## config.mk

```make
export PLATFORM = asap7
export DESIGN_NAME = mult_arb_2p
export DESIGN_NICKNAME = d
export VERILOG_FILES = /design/src/rtl/mult_arb_2p.sv
export SDC_FILE = /design/constraint.sdc
export NUM_CORES = 1
export LEC_CHECK = 0
export BUFFER_PORTS_ARGS = -buffer_cell BUFx2_ASAP7_75t_R
export CAP_MARGIN = 5
export CELL_PAD_IN_SITES_DETAIL_PLACEMENT = 0
export CELL_PAD_IN_SITES_GLOBAL_PLACEMENT = 1
export CORE_ASPECT_RATIO = 0.5
export CORE_UTILIZATION = 41
export CORNER = TC
export DETAILED_ROUTE_END_ITERATION = 10
export PLACE_DENSITY_LB_ADDON = 0.1
export REMOVE_ABC_BUFFERS = 1
export SLEW_MARGIN = 20
export SYNTH_ARGS = -nofsm -noshare
export SYNTH_HDL_FRONTEND = slang
export SYNTH_SLANG_ARGS = --single-unit
```

## constraint.sdc

```tcl
# times in ps, capacitances in fF
create_clock -name Clk -period 680 [get_ports Clk]
set_clock_uncertainty 15 [all_clocks]
set_input_delay 136 -clock Clk [delete_from_list [all_inputs] [get_ports Clk]]
set_output_delay 136 -clock Clk [all_outputs]
set_load 0.5 [all_outputs]
```

## src/rtl/mult_arb_2p.sv

```systemverilog
// Two-port arbiter in front of one shared 4x4 unsigned array multiplier (IDLE -> CALC -> RESP).
// Optional per-port grant counters are compiled in when MULT_ARB_CNT_EN is defined.

module arr_multiplier_4b (
    input  logic       Reset,
    input  logic [3:0] A,
    input  logic [3:0] B,
    output logic [7:0] P
);
    logic [7:0] acc;

    // Shift-and-add partial products; Reset low forces the product to zero.
    always_comb begin
        acc = '0;
        for (int i = 0; i < 4; i++) begin
            if (B[i]) acc = acc + ({4'b0000, A} << i);
        end
        P = Reset ? acc : 8'd0;
    end
endmodule

module mult_arb_2p #(
    parameter int PRIO_INIT = 0
) (
    input  logic       Clk,
    input  logic       Reset,
    input  logic       P0_Valid,
    input  logic       P1_Valid,
    output logic       P0_Ready,
    output logic       P1_Ready,
    input  logic [3:0] P0_InA,
    input  logic [3:0] P1_InA,
    input  logic [3:0] P0_InB,
    input  logic [3:0] P1_InB,
    output logic       P0_RespValid,
    output logic       P1_RespValid,
    input  logic       P0_RespReady,
    input  logic       P1_RespReady,
    output logic [7:0] P0_Out,
    output logic [7:0] P1_Out,
    output logic       Busy
`ifdef MULT_ARB_CNT_EN
    ,
    output logic [7:0] P0_GrantCnt,
    output logic [7:0] P1_GrantCnt
`endif
);
    typedef enum logic [1:0] {IDLE, CALC, RESP} state_t;

    state_t     state, state_nxt;
    logic       last_srv;
    logic       gnt_sel;
    logic       accept;
    logic       resp_done;
    logic [3:0] op_a_p0, op_b_p0;
    logic       gnt_p0;
    logic [7:0] res_p1;
    logic [7:0] mult_p;

    arr_multiplier_4b u_mult (
        .Reset (1'b1),
        .A     (op_a_p0),
        .B     (op_b_p0),
        .P     (mult_p)
    );

    always_comb begin
        state_nxt = state;
        gnt_sel   = 1'b0;
        accept    = 1'b0;
        resp_done = 1'b0;
        P0_Ready  = 1'b0;
        P1_Ready  = 1'b0;
        case (state)
            IDLE: begin
                // A tie goes to the port that was not served last.
                if (P0_Valid && P1_Valid) gnt_sel = ~last_srv;
                else                      gnt_sel = P1_Valid;
                accept   = (P0_Valid || P1_Valid) && !Reset;
                P0_Ready = accept && !gnt_sel;
                P1_Ready = accept && gnt_sel;
                if (accept) state_nxt = CALC;
            end
            CALC: state_nxt = RESP;
            RESP: begin
                resp_done = gnt_p0 ? P1_RespReady : P0_RespReady;
                if (resp_done) state_nxt = IDLE;
            end
            default: state_nxt = IDLE;
        endcase
    end

    assign P0_RespValid = (state == RESP) && !gnt_p0;
    assign P1_RespValid = (state == RESP) && gnt_p0;
    assign P0_Out       = P0_RespValid ? res_p1 : 8'd0;
    assign P1_Out       = P1_RespValid ? res_p1 : 8'd0;
    assign Busy         = (state != IDLE);

    always_ff @(posedge Clk) begin
        if (Reset) begin
            state    <= IDLE;
            last_srv <= (PRIO_INIT != 0) ? 1'b0 : 1'b1;
        end else begin
            state <= state_nxt;
            if (state == RESP && resp_done) last_srv <= gnt_p0;
        end
    end

    // Stage p0: operand capture on acceptance; stage p1: product capture in CALC.
    always_ff @(posedge Clk) begin
        if (Reset) begin
            op_a_p0 <= '0;
            op_b_p0 <= '0;
            gnt_p0  <= 1'b0;
            res_p1  <= '0;
        end else begin
            if (accept) begin
                op_a_p0 <= gnt_sel ? P1_InA : P0_InA;
                op_b_p0 <= gnt_sel ? P1_InB : P0_InB;
                gnt_p0  <= gnt_sel;
            end
            if (state == CALC) res_p1 <= mult_p;
        end
    end

`ifdef MULT_ARB_CNT_EN
    always_ff @(posedge Clk) begin
        if (Reset) begin
            P0_GrantCnt <= '0;
            P1_GrantCnt <= '0;
        end else begin
            if (P0_Ready && P0_GrantCnt != 8'hFF) P0_GrantCnt <= P0_GrantCnt + 8'd1;
            if (P1_Ready && P1_GrantCnt != 8'hFF) P1_GrantCnt <= P1_GrantCnt + 8'd1;
        end
    end
`endif
endmodule
```

Word level (Yosys, flattened, before mapping):

Index checks and enable logic that the tools add are counted.

* word-level logic and storage cells: 47
* input port bits: 22
* flip-flop bits (word level): 20

* $add $sub $neg: 3
* reductions and logical operators: 14
* bitwise gates (word level): 1
* multiplexer cells: 19
* eq/ne operators: 4

Operators with widths (count)
* 8-bit two-way mux: 5
* 4-bit two-way mux: 3
* 8-bit by 5-bit adder with 8-bit output: 1
* 8-bit by 6-bit adder with 8-bit output: 1
* 8-bit by 7-bit adder with 8-bit output: 1
* 1-bit two-way mux: 8
* 1-bit logical AND: 7
* 2-bit one-hot mux with 3 select lines: 1
* 2-bit two-way mux: 2
* 2-bit inequality test, second input constant: 2
* 1-bit zero test: 3
* 2-bit by 1-bit == test with 1-bit output, second input constant: 1
* 2-bit == test, second input constant: 1
* 2-bit zero test: 1
* 2-bit AND reduction: 1
* 2-bit nonzero test: 1
* 1-bit logical OR: 1
* 1-bit NOT: 1

Logic depth before layout (Yosys ltp):

Gate-level depths: netlist of run 1.

* depth in word-level cells: 7
* depth in mapped cells: 15
* gate-level depth less buffers: 14

By module:

A second synthesis of run 1 with hierarchy kept.

* cell total of the unflattened synthesis: 216
* area, all modules: 23.824 um2

Modules (own cells, without submodules)
* mult_arb_2p: cells each 134, seq. area each 5.832 um2, times used 1, area an instance 15.644 um2
* arr_multiplier_4b: cells each 82, seq. area each 0.000 um2, times used 1, area an instance 8.179 um2

Worst setup path after synthesis of run 1:

No wires, ideal clock.

* path kind: reg-to-reg
* start: register op_a_p0[2]
* end: register res_p1[7]
* arrival: 462.1 ps
* slack: 183.5 ps
* buffers on the path: 2
* period minus slack after synthesis: 496.5 ps
* cell stages (with the launch flop): 16
* cell sequence: DFFHQNx1 > BUFx3 > INVx1 > BUFx2 > AND3x1 > AO221x1 > AOI21x1 > FAx1 > AOI221x1 > OR2x2 > FAx1 > INVx1 > AND2x2 > OA211x2 > OA33x2 > INVx1

* longest elaborated chain between the ends: 7

Ends and longest elaborated chain
* from (decl): line 55 `logic [3:0] op_a_p0, op_b_p0;`
* from (signal assigned): line 118 `op_a_p0 <= gnt_sel ? P1_InA : P0_InA;`
* 4-bit two-way mux: line 16 `if (B[i]) acc = acc + ({4'b0000, A} << i);`
* 8-bit by 5-bit adder with 8-bit output: line 16
* 8-bit two-way mux: line 16
* 8-bit by 6-bit adder with 8-bit output: line 16
* 8-bit two-way mux: line 16
* 8-bit by 7-bit adder with 8-bit output: line 16
* 8-bit two-way mux (*): line 16
* to (signal assigned): line 122 `if (state == CALC) res_p1 <= mult_p;`
* to (decl): line 57 `logic [7:0] res_p1;`

Every way passes the cells marked *; elsewhere a longest branch is shown, timed or not.
A chain may end at the register's enable or synchronous reset.

Worst setup path in the final report of run 1:

Ends and elaborated chain as after synthesis.

==> results, run 1 <==
- The run finished with clean final reports.
- The critical hold path startpoint is res_p1[0]$_SDFFE_PP0P_.
- The startpoint of the worst-slack reg-to-reg timing path is op_a_p0[2]$_SDFFE_PP0P_.
- The critical path start-end classification is reg2reg.
- Synthesis inferred 20 register bits.
- STA classifies the critical path startpoint as a flop.
- The maximum vdd ir drop is 1.32 mV.
- The die covers 94.3 um2.
- The synthesized design spends more area on one cell type than any other, namely DFFHQNx1.
- In this run the tightest slew margin relative to its limit is between 50% and 60%.
- The signal on the critical path passes through INVx1 > AND3x1 > AO221x1 > AOI21x1 > FAx1 > AOI221x1 > OR2x2 > FAx1 > INVx1 > AND2x2 > OA211x2 > OA33x2 > INVx1.
- The final critical path time including I/O delays and setup is ~550 ps.
- In this design, the stage delay of the slowest critical-path cell is between 90 and 100 ps.
- The ratio of total power to cell area is 4070 mW/mm2.
- STA puts the critical path data arrival time at roughly 570 ps.
- The pin count of the biggest net entering global routing is 19.
- The average wire length per cell after detail routing is ~1.7 um.
- The leakage power is 22.8 nW.
- The area growth from synthesis to layout is 14.3%.
- The number of diodes is 0.
- Detailed placement ended at an HPWL of 373 um.
- Counting instances, the worst hold path has a depth of 1.
- By area the synthesized netlist is led by DFFHQNx1, NOR2x1, AO21x1, OA211x2, NAND2x1.
- The path class of the tightest hold or removal check is reg2reg.
- The count of boundary I/O pins is 43.
- The setup slack on the worst flop-to-flop path is around 130 ps.
- The floorplan step defined a core boundary enclosing about 55 um2.
- After clock tree synthesis, the flow added hold-fix buffers numbering 0.
- The buffer depth of the longest clock path is 2.
- The share of power burned in registers is between 40% and 50%.
- The count of buffers added on input and output ports is 42.
- Combinational logic is responsible for a little under two fifths of the overall power.
- The number of buffers added for setup after CTS is 0.
- The global-route wire length before repair is 791 um.
- By instance count, the cell type seen most on the critical path is INVx1.
- The total negative slack is 0 ps.
- Of the cells placed in the final design, the portion with a size suffix greater than 1 is a little under two fifths.
- Together, buffers and inverters on the worst path number 3.
- In this run the worst setup path begins at op_a_p0[2]$_SDFFE_PP0P_.
- In the synthesized netlist, the number of instances is 209.
- The critical-path maximum fanout is 12.
- Summed over all layers, the routed wires come to around 480 um.
- The worst register-to-register path ends at res_p1[7]$_SDFFE_PP0P_.
- STA classifies the critical path endpoint as a flop.
- Once detail routing completed, the nets flagged for antenna violations numbered 0.
- For this design, the sink count on the clock tree is 20.
- The die boundary width is approximately 13 um.
- Leaving out fill and tap cells, the most frequent cells in the layout are BUFx2, NOR2x1, INVx1, DFFHQNx1, AO21x1.
- The family of cells with the greatest summed delay on the critical path is compound AO/OA/AOI/OAI gates.
- The final critical-path share of the clock period is slightly above 80%.
- In this run the biggest area consumer among cell types represents 24.5% of the synthesized area.
- Counting the fill cells in the layout gives approximately 310.
- The count of cells resized by post-cts repair is 0.
- Of the total power, the share spent switching nets is 37.0%.
- For this run, design rule violations remaining after detail routing come to 0.
- The remaining global-route overflow is 0.
- The clock edge transition at the registers on the reported setup and hold paths is 24 ps.
- For hold timing, the worst endpoint is res_p1[0]$_SDFFE_PP0P_.
- The first detailed-routing pass took 3 iterations.
- The share of synthesized area occupied by flip-flops and latches is roughly 25%.
- After the first detailed-routing iteration, the DRC count stood at 71.
- The number of buffers inserted during clock tree synthesis is 3.
- Across every metal layer, demand over resource in global routing totals between 6 and 7%.
- Across the run, the number of max-cap violations was 0.
- The maximum achievable frequency is 1820 MHz.
- After synthesis, the netlist uses 27 different library cells.
- STA puts the critical path data required time at slightly above 700 ps.
- Leaving out fill and tap cells, the most frequent cell in the layout is BUFx2.
- The latest clock arrival within the worst-skew pair is about 53 ps.
- In this run the number of H-tree levels came out at 1.
- Counting cells, the worst reg-to-reg path comes to 13.
- After synthesis the cells add up to 23.8 um2.
- The root cell of the clock tree is BUFx4.
- At the end of routability-driven placement, the weighted congestion stood at between 0.5 and 0.6.
- The average instance in the mapped netlist occupies about 0.11 um2.
- The number of nets in the final layout is 266.
- Setup repair after global routing left no endpoint under its margin.
- After detailed routing, the number of vias per cell comes to roughly 7.
- The via count of the first global-routing pass is 1777.
- The yosys synthesis warning count is 1.
- TritonCTS built the clock tree.
- The tightest hold path in the finished design has a slack of between 50 and 60 ps.
- The final setup violation count is 0.
- The initial utilization of the core area, before any placement, comes to 43.4%.
- From bottom edge to top edge, the die measures approximately 7.4 um.
- The clock share of power is 18.3%.
- Summing over every cut layer, the via total after detailed routing is 1937.
- The internal portion of the total power is 0.0000697 W.
- The slew at the pin closest to its max-slew limit is about 140 ps.
- The number of endpoints with negative hold slack in the final report is 0.
- The count of pins over their slew limit was 0.
- Row generation in the floorplan step produced 19 rows.
- The highest-delay cell along the critical path is DFFHQNx1.
- Summed over all nets, the switching power comes to between 0.00004 and 0.00005 W.
==> cell type report <==
| class | instances | area, um2 | area share (%) |
|---|---|---|---|
| well taps | 38 | 1.11 | 4.08 |
| multi-input cells | 154 | 15.9 | 58.6 |
| inverters | 20 | 0.875 | 3.22 |
| clock inverters | 1 | 0.0729 | 0.268 |
| repair buffers | 42 | 3.06 | 11.3 |
| flip-flops and latches | 20 | 5.83 | 21.5 |
| clock buffers | 3 | 0.306 | 1.13 |
==> logic make-up after synthesis <==
logic type               Yosys count  synth area share (%)
flip-flops                        20                  24.5
AO/OA/AOI/OAI                     66                  31.5
buffers and inverters             35                  8.52
AND/OR/NAND/NOR                   81                  30.2
XOR/XNOR                           4                  2.70
adder cells (fa/ha/maj)            3                  2.58
==> worst register-to-register path: cells and delay by family (launching register included) <==
| kind | cells | stage delay (ps) |
|---|---|---|
| AO/OA/AOI/OAI | 5 | 161 |
| buffers and inverters | 3 | 97 |
| flip-flops | 1 | 98 |
| adder cells (fa/ha/maj) | 2 | 71 |
| AND/OR/NAND/NOR | 3 | 96 |
==> routing by layer <==
layer	GRT usage [%]	wire (um)	up-vias
M1	-	-	785
M2	16.1	227	1031
M3	10.6	186	101
M4	2.89	48	20
M5	1.86	14	0
M6	0	0	0
M7	0	0	-
==> how the worst max path moves through the flow <==
| stage | slack [ps] | cells past startpoint | to |
|---|---|---|---|
| after CTS | 131 | 13 | res_p1[7]$_SDFFE_PP0P_ |
| after global routing | 108 | 13 | res_p1[7]$_SDFFE_PP0P_ |
| after floorplan | 164 | 14 | res_p1[7]$_SDFFE_PP0P_ |
| after global placement | 138 | 13 | res_p1[7]$_SDFFE_PP0P_ |
| final | 132 | 13 | res_p1[7]$_SDFFE_PP0P_ |
| after detailed placement | 132 | 13 | res_p1[7]$_SDFFE_PP0P_ |
==> sequential cells by signal, indices dropped and copies added, names as in the netlist <==
name / flops
gnt_p0: 1
last_srv: 1
op_a_p0: 4
op_b_p0: 4
res_p1: 8
state: 2
==> synth_stat cells <==
cell	number
AOI221x1	3
OA211x2	14
AO32x1	3
AND3x1	14
OAI22x1	2
AND2x2	7
INVx1	20
NOR2x1	25
AO221x1	1
OR2x2	5
BUFx3	4
XNOR2x2	4
NAND2x1	17
OR5x1	1
BUFx2	11
OAI21x1	3
OR3x1	7
DFFHQNx1	20
OA21x2	12
AOI211x1	1
AOI21x1	5
FAx1	3
AO21x1	19
OR4x1	5
AO22x1	1
AO222x2	1
OA33x2	1
==> power groups by stage <==
stage / clock, W / combinational [W] / sequential, W
3_5_place_dp: 0 / 0.0000409 / 0.0000509
4_1_cts: 0.0000208 / 0.0000410 / 0.0000495
5_1_grt: 0.0000216 / 0.0000432 / 0.0000501
6_report: 0.0000202 / 0.0000410 / 0.0000495
3_3_place_gp: 0 / 0.0000408 / 0.0000508
2_1_floorplan: 0 / 0.0000343 / 0.0000495
==> metrics by stage <==
step | instances | worst slack [ps] | total power [W] | utilization, % | instance area [um2]
global placement | 274 | 138 | 0.0000916 | 48.9 | 26.8
finish | 278 | 132 | 0.000111 | 49.5 | 27.2
global route | 278 | 108 | 0.000115 | 49.5 | 27.2
floorplan | 194 | 164 | 0.0000838 | - | 22.6
CTS | 278 | 131 | 0.000111 | 49.5 | 27.2
detailed placement | 274 | 132 | 0.0000918 | 48.9 | 26.8
Note: power is estimated with default switching activity, not from simulation.
==> run 2, diff against run 1 <==
==> constraint.sdc (replaced) <==
# times in ps, capacitances in fF
create_clock -name Clk -period 550 [get_ports Clk]
set_clock_uncertainty 15 [all_clocks]
set_input_delay 110 -clock Clk [delete_from_list [all_inputs] [get_ports Clk]]
set_output_delay 110 -clock Clk [all_outputs]
set_load 0.5 [all_outputs]
==> results, run 2 (synthesis results as in run 1) <==
- The register area is approximately 6 um2.
- For this design, the slowest cell found on the critical path is DFFHQNx1.
- The slew at the pin closest to its max-slew limit is 144 ps.
- Entering global routing, the biggest net connects 19 pins.
- Ranked by flip-flop count, first place goes to res_p1.
- The maximum single-stage delay on the critical path is around 56 ps.
- For this block, the routed nets add up to just under 500 um of wire.
- Leaving out fill and tap cells, the most frequent cell in the layout is BUFx2.
- The first global-routing pass estimated ~800 um of wire.
- The clock edge transition at the registers on the reported setup and hold paths is about 25 ps.
- The combinational cell fraction of total power is 40.8%.
- The run finished with clean final reports.
- The total vias in the final route is between 1500 and 2000.
- For this design, the sink count on the clock tree is 20.
- Setup repair after global routing left no endpoint under its margin.
- Across every metal layer, demand over resource in global routing totals 6.53%.
- The remaining global-route overflow is 0.
- The wire length on M3 is 190 um.
- Walking the worst path, the cells encountered are BUFx3 > OR4x1 > OA21x2 > OAI22x1 > OR2x2 > FAx1 > AOI221x1 > OR2x2 > FAx1 > INVx1 > AND2x2 > OA211x2 > OA33x2 > INVx1.
- By startpoint and endpoint, the worst setup path is classified as reg2reg.
- The detailed router put a total of roughly 210 um of wire on M2.
- The count of cells resized by post-cts repair is 0.
- The arrival time at the worst endpoint is 500 ps.
- The switching power of the nets is ~0.000051 W.
- The via count of the first global-routing pass is ~1800.
- TritonCTS created 3 clock buffers.
- The y dimension of the die is approximately 7.4 um.
- The max-capacitance violation count is 0.
- The category of the worst setup path capture point is a flop.
- The number of nets in the final layout is ~270.
- The fraction of final layout cells with drive strength greater than 1 is about 39%.
- In the final layout, the multi-input gates occupy approximately 16 um2.
- The initial utilization of the core area, before any placement, comes to a little over two fifths.
- The total power of the final layout is between 0.0001 and 0.00015 W.
- For this run, the top clock speed supported by timing is 2120 MHz.
- At the worst endpoint, the required time is between 500 and 600 ps.
- The detailed-placement wirelength estimate is between 300 and 400 um.
- The leakage power is 23.5 nW.
- The buffer depth of the longest clock path is 2.
- The count of pins over their slew limit is 0.
- The type of the most critical hold path is reg2reg.
- The clock share of power is between 10% and 20%.
- The largest registers in the layout are res_p1: 8 flops, op_a_p0: 4 flops, op_b_p0: 4 flops.
- Pin placement for this block handled between 40 and 50 I/O pins.
- The number of placement rows is 19.
- The number of endpoints with negative hold slack in the final report is 0.
- The critical-path maximum fanout is 11.
- Counting the fill cells in the layout gives roughly 280.
- The library cells used most frequently in the layout, excluding fill and tap cells, are BUFx2, NOR2x1, INVx1, DFFHQNx1, AO21x1.
- The number of design-rule violations left by the first detailed-router iteration is 22.
- The depth of the CTS H-tree is 1.
- The final critical path time including I/O delays and setup is approximately 470 ps.
- The number of buffer cells added on primary ports is 42.
- The final critical-path share of the clock period is between 80% and 90%.
- 0 antenna diodes ended up in the layout.
- The total negative slack is 0 ps.
- Setup violations remaining at the end of the flow were counted as 0.
- The M4 routed wirelength is approximately 69 um.
- The placeable core region is roughly 55 um2.
- The later pin in the worst-skew pair is clocked with a latency of 53 ps.
- The post-route non-filler standard cell count is approximately 280.
- The worst setup path is launched from a flop.
- Sequential cells account for 40.9% of the total power.
- The maximum vdd ir drop is 1.67 mV.
- The area of the die is roughly 94 um2.
- The die boundary width is 12.8 um.
- The number of nets with antenna violations after routing is 0.
- The switching part of the total power is 37.0%.
- The post-detailed-route DRC marker count is 0.
- The hold-fix buffer count after cts is 0.
- The area growth from synthesis to final layout is 16.1%.
- The relative max-transition margin is a little over half.
- The first detailed-routing pass ran for 3 iterations.
- In this run the clock root is driven by a BUFx4.
- The number of flip-flops under the largest register name is 8.
- The final weighted congestion of routability-driven global placement is a little over 0.5.
- The critical path contains buffers and inverters numbering 3 combined.
- The clock tree from TritonCTS is done.
- Among cell families on the critical path, the largest total delay comes from compound AO/OA/AOI/OAI gates.
- The total internal power is 0.0000877 W.
- The ratio of total power to cell area is 5040 mW/mm2.
- Including well taps, the total number of placed cells is around 280.
- The detail-routed via count per cell is 6.93.
- Post-CTS timing repair inserted 0 buffers for setup.
- The average wire length per cell after detail routing is between 1.5 and 2 um.
==> run 2: power groups by stage <==
stage	Clock [W]	Sequential [W]	Combinational [W]
2_1_floorplan	0	0.0000612	0.0000424
3_3_place_gp	0	0.0000587	0.0000569
3_5_place_dp	0	0.0000587	0.0000567
4_1_cts	0.0000258	0.0000569	0.0000569
5_1_grt	0.0000269	0.0000574	0.0000599
6_report	0.0000254	0.0000569	0.0000568
==> run 2: final timing paths <==
kind | start | endpoint | slack (ps) | depth (start not counted)
worst max-delay path | op_a_p0[2]$_SDFFE_PP0P_ | res_p1[7]$_SDFFE_PP0P_ | 78 | 14
worst min-delay path | res_p1[0]$_SDFFE_PP0P_ | res_p1[0]$_SDFFE_PP0P_ | 51 | 1
worst max register to register | op_a_p0[2]$_SDFFE_PP0P_ | res_p1[7]$_SDFFE_PP0P_ | 78 | 14
worst min register to register | res_p1[0]$_SDFFE_PP0P_ | res_p1[0]$_SDFFE_PP0P_ | 51 | 1
==> run 2: routing by layer <==
layer | vias up | share of wire, % | global-route usage [%]
M1 | 796 | - | -
M2 | 999 | 43 | 16.2
M3 | 147 | 39 | 11.0
M4 | 20 | 14 | 2.98
M5 | 0 | 3.1 | 1.77
M6 | 0 | 0 | 0
M7 | - | 0 | 0
==> run 2: per-stage QoR <==
stage | setup WS, ps | hold WS, ps | cell area (um2) | utilization, %
final | 77.5 | 51.3 | 27.6 | 50.3
after global routing | 60.1 | 54.4 | 27.6 | 50.3
after floorplan | 34.2 | 48.1 | 22.6 | -
after global placement | 83.1 | 50.6 | 27.2 | 49.7
after CTS | 78.2 | 51.6 | 27.6 | 50.3
after detailed placement | 77.7 | 51.3 | 27.2 | 49.7
==> run 2: final cells by class <==
class / count / share of cell area (%)
sequential: 20 / 21.1
clock inverter: 1 / 0.264
multi-input combinational: 154 / 57.7
timing repair buffer: 47 / 12.7
inverter: 20 / 3.17
tap: 38 / 4.01
clock buffer: 3 / 1.11
==> run 3, diff against run 2 <==
--- a/config.mk
+++ b/config.mk
@@ -13,6 +13,7 @@
 export CORE_UTILIZATION = 41
 export CORNER = TC
 export DETAILED_ROUTE_END_ITERATION = 10
+export GPL_TIMING_DRIVEN = 0
 export PLACE_DENSITY_LB_ADDON = 0.1
 export REMOVE_ABC_BUFFERS = 1
 export SLEW_MARGIN = 20
==> results, run 3 (synthesis results as in run 1) <==
- The flow ran to the end, and the final reports show no timing, DRC or antenna violations.
- Hold repair after CTS inserted 0 buffers.
- The library cell used most frequently in the layout, excluding fill and tap cells, is BUFx2.
- The final routed wirelength across all metal layers is between 400 and 500 um.
- The area growth from synthesis to final layout is 14.4%.
- The die boundary width is 12.8 um.
- The pin count of the biggest net entering global routing is 19.
- The critical path data required time is 577 ps.
- The relative max-transition margin is 54.7%.
- The critical path is of the reg2reg type.
- The final cell area excluding filler cells is 27.2 um2.
- The maximum vdd ir drop is ~1.5 mV.
- The worst slack on hold paths is a little over 50 ps.
- In the final layout, the share of cells above drive strength 1 is between 30% and 40%.
- At the end of the flow the core is filled with cells to 49.6%.
- The total vias in the final route is between 1500 and 2000.
- The core region is roughly 55 um2.
- The cell sitting at the root of the clock tree is a BUFx4.
- Across the run, the number of max-cap violations was 0.
- The slew at the pin closest to its max-slew limit is around 150 ps.
- Ranked by flip-flop count, first place goes to res_p1.
- The number of nets with antenna violations after routing is 0.
- The number of nets in the final layout is about 270.
- In this run the number of H-tree levels came out at 1.
- The arrival time at the worst endpoint is 554 ps.
- The number of buffer cells added on primary ports is between 40 and 50.
- The post-detailed-placement cell area is between 20 and 30 um2.
- The via count of the first global-routing pass came to ~1800.
- The count of clock tree sinks is 20.
- The y dimension of the die is 7.39 um.
- In this run, the number of DRC markers left after iteration 0 of detailed routing was 80.
- The category of the worst setup path capture point is a flop.
- The maximum achievable frequency is roughly 1900 MHz.
- The die covers roughly 94 um2.
- Summed over all cells, the static leakage comes to between 20 and 25 nW.
- The first global-routing pass estimated 771 um of wire.
- The count of cells resized by post-cts repair is 2.
- The number of flip-flops under the largest register name is 8.
- The post-detailed-route DRC marker count is 0.
- The detail-routed via count per cell is around 6.8.
- The number of buffers added for setup after CTS is 0.
- In this run the count of I/O pins placed on the die edge is 43.
- STA classifies the critical path startpoint as a flop.
- After legalization and detailed placement, the total HPWL measured 370 um.
- The buffer depth of the longest clock path is 2.
- The final critical path time including I/O delays and setup is about 530 ps.
- The detailed-routing iteration count for the pre-antenna-repair pass is 2.
- The number of diodes is 0.
- Global routing used 6.19% of the available tracks across all layers.
- The clock tree from TritonCTS is done.
- Along the worst path, the maximum fanout reaches 14.
- Leaving out fill and tap cells, the most frequent cells in the layout are BUFx2, NOR2x1, INVx1.
- Setup violations remaining at the end of the flow were counted as 0.
- The latest clock arrival within the worst-skew pair is ~53 ps.
- The remaining global-route overflow is 0.
- The ratio of total power to cell area is about 5000 mW/mm2.
- The number of endpoints with negative hold slack in the final report was 0.
- Setup repair after global routing left no endpoint under its margin.
- In the final layout, the registers with the most flip-flops are res_p1: 8 flops, op_a_p0: 4 flops, op_b_p0: 4 flops.
- After detailed routing, the average wire length per cell comes to ~1.7 um.
- The number of placement rows is 19.
- The final critical-path share of the clock period is a little over nine tenths.
- The number of buffers inserted during clock tree synthesis is 3.
- After clock tree synthesis, the clock-pin slew on the worst setup and hold paths is 24 ps.
- At the end of routability-driven placement, the weighted congestion stood at about 0.53.
- Summing internal, switching and leakage power gives ~0.00014 W.
- The initial core utilization is between 40% and 50%.
- The count of pins over their slew limit is 0.
- The type of the most critical hold path is reg2reg.
run 3: cell count changes in the layout (fill, tap and decap cells not counted), sizes merged:
cell | previous run | this run
BUF | 50 | 45
run 3: worst max-delay path: stages (launching register included):
cell and delay, ps:
DFFHQNx2 87, INVx1 34, OR4x1 42, OA21x2 20, OAI22x1 18, OR2x2 31
FAx1 43, AOI221x1 33, OR2x2 34, FAx1 21, INVx1 27, AND2x2 28
OA211x2 34, OA33x2 36, INVx1 9
run 3: power breakdown:
part           internal, W  switching [W]
Sequential       0.0000501      0.0000113
Clock            0.0000107      0.0000141
Combinational    0.0000255      0.0000249
Total            0.0000863      0.0000503
run 3: area by class of cell:
type / instances / area [um2]
Multi-Input combinational cell: 154 / 15.9
Clock inverter: 1 / 0.0729
Fill cell: 311 / 27.6
Inverter: 20 / 0.875
Tap cell: 38 / 1.11
Sequential cell: 20 / 5.86
Clock buffer: 3 / 0.306
Timing Repair Buffer: 42 / 3.06
run 3: through the flow:
stage	worst slack, ps	std cells	setup TNS, ps
2_1_floorplan	34.2	194	0
3_3_place_gp	0.749	274	0
3_5_place_dp	-4.91	274	-4.91
4_1_cts	21.2	278	0
5_1_grt	5.99	278	0
6_report	22.9	278	0
run 3: worst paths after layout:
path / cells after the start / to / from / slack [ps]
min reg2reg: 1 / res_p1[0]$_SDFFE_PP0P_ / res_p1[0]$_SDFFE_PP0P_ / 51
max reg2reg: 14 / res_p1[7]$_SDFFE_PP0P_ / op_a_p0[0]$_SDFFE_PP0P_ / 23
min: 1 / res_p1[0]$_SDFFE_PP0P_ / res_p1[0]$_SDFFE_PP0P_ / 51
max: 14 / res_p1[7]$_SDFFE_PP0P_ / op_a_p0[0]$_SDFFE_PP0P_ / 23
run 3: routing by layer:
layer  track usage, %  vias to the layer above  wire [um]
M1                  -                      786          -
M2               15.0                      997        227
M3               10.5                       82        179
M4               2.81                       18         42
M5               2.05                        0         17
M6                  0                        0          0
M7                  0                        -          0
